<file path="src/rtl/eth_pkg.sv">
// Shared Ethernet constants and the byte-wise reflected CRC-32 update.
// Contents: CRC32_POLY (normal form), CRC32_INIT, FCS_BYTES, reflect32(),
//           crc32_update_byte() operating on the reflected (LSB-first) register.
package eth_pkg;

    localparam logic [31:0] CRC32_POLY = 32'h04C11DB7;
    localparam logic [31:0] CRC32_INIT = 32'hFFFFFFFF;
    localparam int          FCS_BYTES  = 4;

    // Bit-reverse a 32-bit word; turns the normal-form polynomial into the
    // constant used by the LSB-first shift register.
    function automatic logic [31:0] reflect32(input logic [31:0] v);
        logic [31:0] r;
        for (int i = 0; i < 32; i++) begin
            r[i] = v[31-i];
        end
        return r;
    endfunction

    // One byte of Ethernet CRC-32. The register is kept in reflected form, so
    // the data byte is XORed into the low bits and the register shifts right;
    // this is what "reflected input" means for the wire bit order.
    function automatic logic [31:0] crc32_update_byte(
        input logic [31:0] crc,
        input logic [7:0]  data,
        input logic [31:0] poly
    );
        logic [31:0] rpoly;
        logic [31:0] c;
        rpoly = reflect32(poly);
        c     = crc ^ {24'h0, data};
        for (int i = 0; i < 8; i++) begin
            c = c[0] ? ((c >> 1) ^ rpoly) : (c >> 1);
        end
        return c;
    endfunction

endpackage

</file>
<file path="src/rtl/eth_crc32_engine.sv">
// Ethernet CRC-32 state register with byte-wise update.
// Ports: clk, reset (sync, active-high), clear_i (restart at CRC32_INIT after
//        this cycle), en_i/byte_i (fold byte_i into the CRC), crc_o (inverted,
//        reflected CRC including this cycle's byte, i.e. the FCS value).
module eth_crc32_engine
    import eth_pkg::*;
#(
    parameter logic [31:0] POLY = CRC32_POLY
) (
    input  logic        clk,
    input  logic        reset,
    input  logic        clear_i,
    input  logic        en_i,
    input  logic [7:0]  byte_i,
    output logic [31:0] crc_o
);

    logic [31:0] crc_q;
    logic [31:0] crc_upd;
    logic [31:0] crc_d;

    // crc_o looks through the current byte so the top can compare the final
    // CRC in the same cycle the last payload byte is folded in.
    always_comb begin
        crc_upd = en_i ? crc32_update_byte(crc_q, byte_i, POLY) : crc_q;
        crc_d   = clear_i ? CRC32_INIT : crc_upd;
        crc_o   = ~crc_upd;
    end

    always_ff @(posedge clk) begin
        if (reset) begin
            crc_q <= CRC32_INIT;
        end else begin
            crc_q <= crc_d;
        end
    end

endmodule

</file>
<file path="config.mk">
export PLATFORM = asap7
export DESIGN_NAME = eth_crc32_engine
export DESIGN_NICKNAME = d
export VERILOG_FILES = /design/src/rtl/eth_pkg.sv /design/src/rtl/eth_crc32_engine.sv
export SDC_FILE = /design/constraint.sdc
export NUM_CORES = 1
export LEC_CHECK = 0
export BUFFER_PORTS_ARGS = -buffer_cell BUFx2_ASAP7_75t_R
export CAP_MARGIN = 0
export CORE_UTILIZATION = 45
export CORNER = TC
export CTS_BUF_LIST = BUFx8_ASAP7_75t_R BUFx16f_ASAP7_75t_R
export DETAILED_ROUTE_END_ITERATION = 12
export PLACE_DENSITY = 0.68
export SKIP_LAST_GASP = 1
export SYNTH_ARGS = -nofsm -noshare
export SYNTH_HDL_FRONTEND = slang
export SYNTH_SLANG_ARGS = --single-unit
</file>
<file path="constraint.sdc">
# times in ps, capacitances in fF
create_clock -name clk -period 511 [get_ports clk]
set_clock_uncertainty 10 [all_clocks]
set_input_delay 102.2 -clock clk [delete_from_list [all_inputs] [get_ports clk]]
set_output_delay 102.2 -clock clk [all_outputs]
set_load 0.5 [all_outputs]
</file>
==> impl_metrics.ini, run 1 <==
[outcome]
status = finished clean

[grt]
overflow = 0
grt_max_degree = 34
grt_pass1_wl_um = 853
grt_pass1_vias = 1779
grt_util_all_layers = 0.06262

[logic_synthesis]
ys_warn_count = 1
syn_area_sq_um = 31.25
synth-seq-cells = 32
synth_cell_types = 17
synth_seq_area_share = 0.2986
syn-instance-count = 214
avgSynthCellArea_sq_um = 0.1460
syn-num-nets = 226

[clock_network]
root_buffer = BUFx8
cts_tree = built
clk-insertion-delay-late_ps = 47
cts_sinks = 32
cts_setup_buffers = 0
cts_max_path_buffers = 2
clk_pin_slew_ps = 14
cts_resized = 0
h-tree-depth = 2
cts_buffers = 5
holdBufCountCts = 0

[sta]
drv_slew = 0
setup_viol = 0
fin_hold_ws_ps = 61.87
max-slew-margin-rel = 0.6200
finalCritPeriodShare = 0.9255
postLayoutSetupSlackWorst_ps = 38.06
hold_viol_final = 0
fin_crit_ps = 472.9
rsz0062_at_grt = false
max_clock_freq_mhz = 2114
tns_ps = 0
max_slew.worst_pin.slew_ps = 121.6

[die]
die-width_um = 10.33
start_util = 0.4669
row_count = 30
core_area_sq_um = 66.92
pin_count = 44
die_area_sq_um = 106.8
die_y_um = 10.33

[detailed_routing]
avgRoutedWirePerCell_um = 1.690
vias = 1875
detail-route-antenna-nets = 0
drt_iter0_markers = 42
dr.pass1.iters = 3
vias_per_cell = 5.878
remaining_drc_errors = 0
drt-total-wl_um = 539

[worst_setup_path]
crit_path_end_kind = output port
cp_data_required_time_ps = 399
critical_path_class = in -> out
crit_fanout = 6
worstSetupStartpoint = byte_i[0]
cp-start-kind = input pin
timing.rr.start = crc_q[0]$_SDFF_PP1_
arrival_ps = 361

[hold_path]
worstHoldStart = crc_q[27]$_SDFF_PP1_
min_path_type = reg -> reg

[cells_and_area]
final_cell_mix = BUFx2, XNOR2x2, DFFHQNx1, AND2x2, NAND2x1
syn2layout_area_growth_pct = 18.29
final_common_cell = BUFx2
seqCellArea_sq_um = 9.331
nNetsFinal = 270
drive_gt1_frac = 0.5792
largest-register = crc_q
multi_input_area_sq_um = 21.21
largest_reg_flops = 32
fillers = 349
top_regs = crc_q x32
diodes = 0

[placement]
dp_hpwl_um = 413.6
portBuffers = 43
place.gp.congestion = 0.5019
dp_slack_ps = 37.77

[flow_run]
drv_cap = 0

[power_and_ir_drop]
p_leak_nw = 30.63
ir_drop_v = 0.002530
power_density_nw_per_um2 = 9991
==> cells by family after synthesis <==
logic type             count (synthesis)  synth area share
flip-flops                            32            0.2986
buffers and inverters                 10           0.02240
XOR/XNOR                              69            0.3630
AND/OR/NAND/NOR                       70            0.2072
AO/OA/AOI/OAI                         33            0.1087
==> critical path, stage by stage <==
cell and delay (ps):
BUFx2 16, XNOR2x1 29, XNOR2x2 57, XNOR2x1 37, XNOR2x1 37, OR3x1 41
NAND3x1 18, BUFx2 21
==> power breakdown <==
group / internal [mW] / switching, mW / leakage, nW / total (mW)
Clock: 0.0407 / 0.0273 / 1.53 / 0.0680
Sequential: 0.0882 / 0.00581 / 6.90 / 0.0940
Combinational: 0.121 / 0.0858 / 22.2 / 0.207
Total: 0.250 / 0.119 / 30.6 / 0.369
==> final cells by class <==
| type | instances | share of cell area |
|---|---|---|
| Multi-Input combinational cell | 172 | 0.5740 |
| Clock inverter | 2 | 0.003156 |
| Sequential cell | 32 | 0.2525 |
| Timing Repair Buffer | 46 | 0.09349 |
| Clock buffer | 6 | 0.02840 |
| Tap cell | 60 | 0.04734 |
| Inverter | 1 | 0.001183 |
==> synth_stat cells <==
cell type,count,area share
XNOR2x2,34,0.17
DFFHQNx1,32,0.30
AND2x2,31,0.087
NAND2x1,30,0.084
AO21x1,19,0.053
XNOR2x1,19,0.11
XOR2x2,16,0.082
AO21x2,11,0.036
BUFx2,9,0.021
NAND3x1,4,0.021
AO31x2,2,0.015
OR3x1,2,0.0056
AOI22x1,1,0.0047
INVx1,1,0.0014
NAND2x2,1,0.0047
NOR2x1,1,0.0028
OR2x2,1,0.0028
==> worst paths after layout <==
kind / end / slack, ps / cells after the start
worst min-delay path: crc_q[19]$_SDFF_PP1_ / 62 / 2
worst max-delay path: crc_o[20] / 38 / 8
worst min register to register: crc_q[19]$_SDFF_PP1_ / 62 / 2
worst max register to register: crc_q[20]$_SDFF_PP1_ / 206 / 6
==> metrics by stage <==
| stage | instance area, sq um | utilization | power, mW | cells |
|---|---|---|---|---|
| 6_report | 36.96 | 0.5523 | 0.3693 | 319 |
| 5_1_grt | 36.96 | 0.5523 | 0.3817 | 319 |
| 3_3_place_gp | 35.79 | 0.5349 | 0.3053 | 311 |
| 3_5_place_dp | 35.79 | 0.5349 | 0.3046 | 311 |
| 4_1_cts | 36.96 | 0.5523 | 0.3718 | 319 |
| 2_1_floorplan | 31.24 | - | 0.2604 | 214 |
==> metal layers <==
layer | part of all wire | routed length, um | track usage | vias up
M5 | 0.039 | 21 | 0.02298 | 0
M1 | - | - | - | 735
M3 | 0.46 | 246 | 0.1153 | 85
M2 | 0.43 | 233 | 0.1453 | 1027
M7 | 0 | 0 | 0 | -
M4 | 0.069 | 37 | 0.02246 | 28
M6 | 0 | 0 | 0 | 0
No activity file was read; power rests on OpenSTA's default activity.
==> inputs of run 2 (changes only) <==
--- a/config.mk
+++ b/config.mk
@@ -5,13 +5,14 @@
 export SDC_FILE = /design/constraint.sdc
 export NUM_CORES = 1
 export LEC_CHECK = 0
+export ABC_AREA = 1
 export BUFFER_PORTS_ARGS = -buffer_cell BUFx2_ASAP7_75t_R
 export CAP_MARGIN = 0
 export CORE_UTILIZATION = 45
 export CORNER = TC
 export CTS_BUF_LIST = BUFx8_ASAP7_75t_R BUFx16f_ASAP7_75t_R
 export DETAILED_ROUTE_END_ITERATION = 12
-export PLACE_DENSITY = 0.68
+export PLACE_DENSITY = 0.67
 export SKIP_LAST_GASP = 1
 export SYNTH_ARGS = -nofsm -noshare
 export SYNTH_HDL_FRONTEND = slang
==> constraint.sdc (replaced) <==
# times in ps, capacitances in fF
create_clock -name clk -period 511 [get_ports clk]
set_clock_uncertainty 10 [all_clocks]
set_input_delay 153.3 -clock clk [delete_from_list [all_inputs] [get_ports clk]]
set_output_delay 153.3 -clock clk [all_outputs]
set_load 0.5 [all_outputs]
==> run 2 against run 1 <==
Clock power fell by 10%. The run now ends with negative setup slack unresolved. Combinational power up 46%. Sequential share of layout area shrank 6.6 points. Synthesized area increased by 14%. Sequential power down 1%. Die area is 11% higher. Global-route usage up 1.2 points.
==> impl_metrics.ini, run 2 <==
[sta]
hold_viol_final = 0
rsz0062_at_grt = true
max_clock_freq_mhz = 1838
finalCritPeriodShare = 1.065
setup_viol = 20
tns_ps = -469.9
max-slew-margin-rel = 0.5147
fin_crit_ps = 544.0
max_slew.worst_pin.slew_ps = 155.3
drv_slew = 0
postLayoutSetupSlackWorst_ps = -32.99

[cells_and_area]
largest_reg_flops = 32
drive_gt1_frac = 0.6260
top_regs = crc_q x32
fin_area_sq_um = 50.05
largest-register = crc_q
diodes = 0
nNetsFinal = 389
layout.cells.non_filler = 441
final_common_cell = BUFx3
syn2layout_area_growth_pct = 40.52
final_cell_mix = BUFx3, XOR2x2, DFFHQNx1, AND2x2, NAND2x1

[grt]
grt_util_all_layers = 0.07460
grt_max_degree = 37
grt_pass1_vias = 2362
grt_pass1_wl_mm = 1.131
overflow = 0

[power_and_ir_drop]
p_leak_nw = 45.71
power_density_nw_per_um2 = 9136
p_seq_frac = 0.203
p_switching_mw = 0.1477
sw_frac_of_total = 0.3229
ir_drop_v = 0.002369
clkPwrFrac = 0.134
finalPower_mw = 0.4573
share_comb_of_total_power = 0.663
cellInternalPower_mw = 0.3096

[detailed_routing]
m4WireLength_um = 51
drt-total-wl_um = 707
detail-route-antenna-nets = 0
remaining_drc_errors = 0
avgRoutedWirePerCell_um = 1.603
top_layer_used = M5
vias_per_cell = 5.703
wl_m3_um = 334
dr.pass1.iters = 3
vias = 2515
drt_iter0_markers = 79
drt-m2-wl_um = 297

[die]
die_y_um = 10.90
start_util = 0.4655
die_area_sq_um = 118.7
core_area_sq_um = 76.52
row_count = 32
pin_count = 44
die-width_um = 10.90

[hold_path]
holdPathEnd = crc_q[27]$_SDFF_PP1_
min_path_cells = 3
worstHoldStart = crc_q[27]$_SDFF_PP1_
min_path_type = reg -> reg

[logic_synthesis]
syn-instance-count = 259
async_reset_ff_frac = 0
syn-num-nets = 271
ys_warn_count = 1
synth_cell_types = 22
synth-seq-cells = 32
netlist_top_cells_count = XOR2x2, DFFHQNx1, AND2x2, NAND2x1, AO21x1
avgSynthCellArea_sq_um = 0.1375
synth_seq_area_share = 0.2620
syn_area_sq_um = 35.62
synth_area_leaders = DFFHQNx1, XOR2x2, XNOR2x2
synth_top_area_frac = 0.2620
synth.most_common_cell = XOR2x2
synth_flop_cell = DFFHQNx1
yosys.area.top_type = DFFHQNx1

[worst_setup_path]
cp-start-kind = input pin
timing.rr.start = crc_q[1]$_SDFF_PP1_
crit_fanout = 5
timing.rr.end = crc_q[21]$_SDFF_PP1_
path_cells = BUFx12f, XOR2x2, XOR2x2, XNOR2x2, NAND2x2, NOR2x1, AO21x2, BUFx3
cpLargestDelayFamily = XOR/XNOR gates
slowest_stage = XNOR2x2
cp_common_cell = XOR2x2
arrival_ps = 381
cp.depth = 8
cpPeakStageDelay_ps = 51
crit_buf_inv = 2
critical_path_class = in -> out
crit_path_end_kind = output port
rrSetupSlack_ps = 184
rr_worst_depth = 9
cp_data_required_time_ps = 348
worstSetupStartpoint = byte_i[1]

[placement]
place.gp.congestion = 0.5323
dp_hpwl_um = 536.9
portBuffers = 43
dpl_cell_area_sq_um = 44.10
dp_slack_ps = -43.49
placed_cells = 403

[outcome]
status = complete, but fails checks
violations = negative setup slack

[clock_network]
h-tree-depth = 2
clk-insertion-delay-late_ps = 47
root_buffer = BUFx8
cts_buffers = 5
holdBufCountCts = 0
cts_sinks = 32
clk_pin_slew_ps = 14
cts_max_path_buffers = 2
cts_tree = built

[flow_run]
drv_cap = 0
run 2: final cells by class:
| cell class | instances | area, sq um |
|---|---|---|
| Multi-Input combinational cell | 206 | 25.08 |
| Sequential cell | 32 | 9.331 |
| Clock buffer | 5 | 0.8748 |
| Inverter | 10 | 0.4666 |
| Clock inverter | 2 | 0.1021 |
| Tap cell | 64 | 1.866 |
| Timing Repair Buffer | 122 | 12.33 |
| Fill cell | 387 | 26.46 |
run 2: metrics by stage:
stage	util	hold WS, ps
floorplan	-	60.13
global placement	0.5764	63.53
detailed placement	0.5764	64.11
CTS	0.6334	63.58
global route	0.6542	66.41
finish	0.6542	64.33
run 2: routing by layer:
| metal | up-vias | global-route usage |
|---|---|---|
| M7 | - | 0 |
| M3 | 109 | 0.1408 |
| M4 | 28 | 0.02675 |
| M5 | 0 | 0.02326 |
| M6 | 0 | 0 |
| M1 | 1029 | - |
| M2 | 1349 | 0.1730 |
run 2: power by group through the flow:
stage	Combinational, mW	Sequential, mW	Clock, mW
5_1_grt	0.316	0.0933	0.0643
3_3_place_gp	0.251	0.0951	0
3_5_place_dp	0.251	0.0952	0
2_1_floorplan	0.176	0.0943	0
4_1_cts	0.284	0.0930	0.0615
6_report	0.303	0.0929	0.0612
run 2: cell families (layout without fill, tap and decap cells):
logic type / after synthesis / after routing / synth area share
simple gates: 78 / 78 / 0.2051
compound gates: 54 / 54 / 0.1564
buf+inv: 21 / 139 / 0.03807
flops: 32 / 32 / 0.2620
xor+xnor: 74 / 74 / 0.3385
run 2: worst register-to-register path: cells and delay by family, from the launching register on:
family	cells	stage delay (ps)
flip-flops	1	61
AND/OR/NAND/NOR	1	9
AO/OA/AOI/OAI	1	27
buffers and inverters	3	61
XOR/XNOR	4	148
run 2: worst max path at each step:
| stage | slack, ps | end |
|---|---|---|
| global placement | -42 | crc_o[29] |
| detailed placement | -43 | crc_o[29] |
| floorplan | -5 | crc_o[16] |
| finish | -33 | crc_o[29] |
| CTS | -37 | crc_o[29] |
| global route | -39 | crc_o[29] |
run 2: timing repair:
item | 4_1_cts | 5_1_grt
pin swaps | 38 | 24
setup buffers | 18 | 17
setup endpoints to repair | 24 | 26
resized for setup | 53 | 12
gates cloned | 0 | 0
==> inputs of run 3 (changes only) <==
--- a/config.mk
+++ b/config.mk
@@ -17,3 +17,4 @@
 export SYNTH_ARGS = -nofsm -noshare
 export SYNTH_HDL_FRONTEND = slang
 export SYNTH_SLANG_ARGS = --single-unit
+export TNS_END_PERCENT = 30
==> constraint.sdc (replaced) <==
# times in ps, capacitances in fF
create_clock -name clk -period 610 [get_ports clk]
set_clock_uncertainty 10 [all_clocks]
set_input_delay 183 -clock clk [delete_from_list [all_inputs] [get_ports clk]]
set_output_delay 183 -clock clk [all_outputs]
set_load 0.5 [all_outputs]
==> run 3 against run 2 <==
The flow now finishes without violations. Setup slack improved by 38 ps. Cell count decreased by 7.9%. Die area unchanged. Clock power increased by 11%. Register-to-register slack improved by 110 ps. Sequential power decreased by 16%. Core utilization decreased by 6.2 points. Worst hold slack got worse by 1.1 ps. Combinational power decreased by 30%. Cell area decreased by 9.5%. Wire length decreased by 8.1%. Non-clock buffer count decreased by 36. Critical endpoint unchanged.
==> impl_metrics.ini, run 3 (same netlist as run 2, synthesis figures left out) <==
[cells_and_area]
largest_reg_flops = 32
top_regs = crc_q x32
final_common_cell = BUFx3
nNetsFinal = 353
syn2layout_area_growth_pct = 27.22
drive_gt1_frac = 0.5789
diodes = 0
largest-register = crc_q
final_cell_mix = BUFx3, XOR2x2, BUFx2, DFFHQNx1, AND2x2
fillers = 433

[clock_network]
holdBufCountCts = 0
cts_tree = built
clk-insertion-delay-late_ps = 47
cts_max_path_buffers = 2
cts_sinks = 32
root_buffer = BUFx8
cts_buffers = 5
h-tree-depth = 2
clk_pin_slew_ps = 15

[sta]
finalCritPeriodShare = 0.9922
rsz0062_at_grt = true
hold_viol_final = 0
max_slew.worst_pin.slew_ps = 152.3
max_clock_freq_mhz = 1652
drv_slew = 0
max-slew-margin-rel = 0.5240
fin_hold_ws_ps = 63.27
tns_ps = 0
postLayoutSetupSlackWorst_ps = 4.755
setup_viol = 0
fin_crit_ps = 605.2

[flow_run]
drv_cap = 0

[die]
row_count = 32
die-width_um = 10.90
die_y_um = 10.90
pin_count = 44
start_util = 0.4655
core_area_sq_um = 76.52
die_area_sq_um = 118.7

[detailed_routing]
detail-route-antenna-nets = 0
drt-total-wl_um = 650
vias = 2354
dr.pass1.iters = 4
remaining_drc_errors = 0
drt_iter0_markers = 36
vias_per_cell = 5.798
avgRoutedWirePerCell_um = 1.601

[placement]
place.gp.congestion = 0.5287
dp_slack_ps = -0.6798
dp_hpwl_um = 524.3
portBuffers = 43

[power_and_ir_drop]
ir_drop_v = 0.001894
finalPower_mw = 0.3592
p_leak_nw = 38.36
power_density_nw_per_um2 = 7928

[worst_setup_path]
crit_fanout = 5
cp_data_required_time_ps = 417
arrival_ps = 412
crit_path_end_kind = output port
cp-start-kind = input pin
critical_path_class = in -> out

[outcome]
status = finished clean

[grt]
grt_pass1_vias = 2262
overflow = 0
grt_max_degree = 33
grt_util_all_layers = 0.07017
grt_pass1_wl_mm = 1.064

[hold_path]
min_path_type = reg -> reg
[run 3: cell count changes in the layout (fill, tap and decap cells not counted), sizes merged]
cell  change
INV       -1
BUF      -34
[run 3: report_power, final]
group	total (mW)	switching (mW)	internal, mW
combinational	0.213	0.0878	0.125
clock	0.0682	0.0235	0.0447
sequential	0.0777	0.00493	0.0728
[run 3: routing by layer]
layer	part of all wire	routed length, um	global-route usage	up-vias
M1	-	-	-	955
M2	0.42	275	0.1594	1278
M3	0.47	307	0.1342	90
M4	0.065	42	0.02508	31
M5	0.038	25	0.02326	0
M6	0	0	0	0
M7	0	0	0	-
[run 3: repair_timing]
action | CTS | global route
pin swaps | 0 | 9
cloned | 0 | 0
resized for setup | 1 | 4
setup buffers | 0 | 7
hold endpoints to repair | 0 | 0
endpoints found under the setup margin | 1 | 9
[run 3: final timing paths]
kind | startpoint | endpoint | slack (ps) | depth (start not counted)
worst max-delay path | byte_i[0] | crc_o[29] | 5 | 8
worst min-delay path | crc_q[20]$_SDFF_PP1_ | crc_q[20]$_SDFF_PP1_ | 63 | 3
worst max register to register | crc_q[0]$_SDFF_PP1_ | crc_q[29]$_SDFF_PP1_ | 295 | 8
worst min register to register | crc_q[20]$_SDFF_PP1_ | crc_q[20]$_SDFF_PP1_ | 63 | 3
[run 3: area by class of cell]
| class | count | area [sq um] | share of cell area |
|---|---|---|---|
| clock inverter | 1 | 0.04374 | 0.0009653 |
| timing repair buffer | 86 | 7.246 | 0.1599 |
| clock buffer | 7 | 1.371 | 0.03024 |
| inverter | 10 | 0.4666 | 0.01030 |
| tap | 64 | 1.866 | 0.04118 |
| sequential | 32 | 9.331 | 0.2059 |
| multi-input combinational | 206 | 24.99 | 0.5515 |
[run 3: stage by stage]
step,instance area [sq um],util,std cells
floorplan,35.62,-,259
global placement,43.11,0.5635,391
detailed placement,43.11,0.5635,391
CTS,44.59,0.5827,399
global route,45.31,0.5922,406
finish,45.31,0.5922,406
[run 3: worst max-delay path, cell delays in order]
cell	delay [ps]
BUFx2	18
XOR2x2	31
XOR2x2	45
XNOR2x2	53
NAND2x2	21
NOR2x1	13
AO21x2	28
BUFx2	19
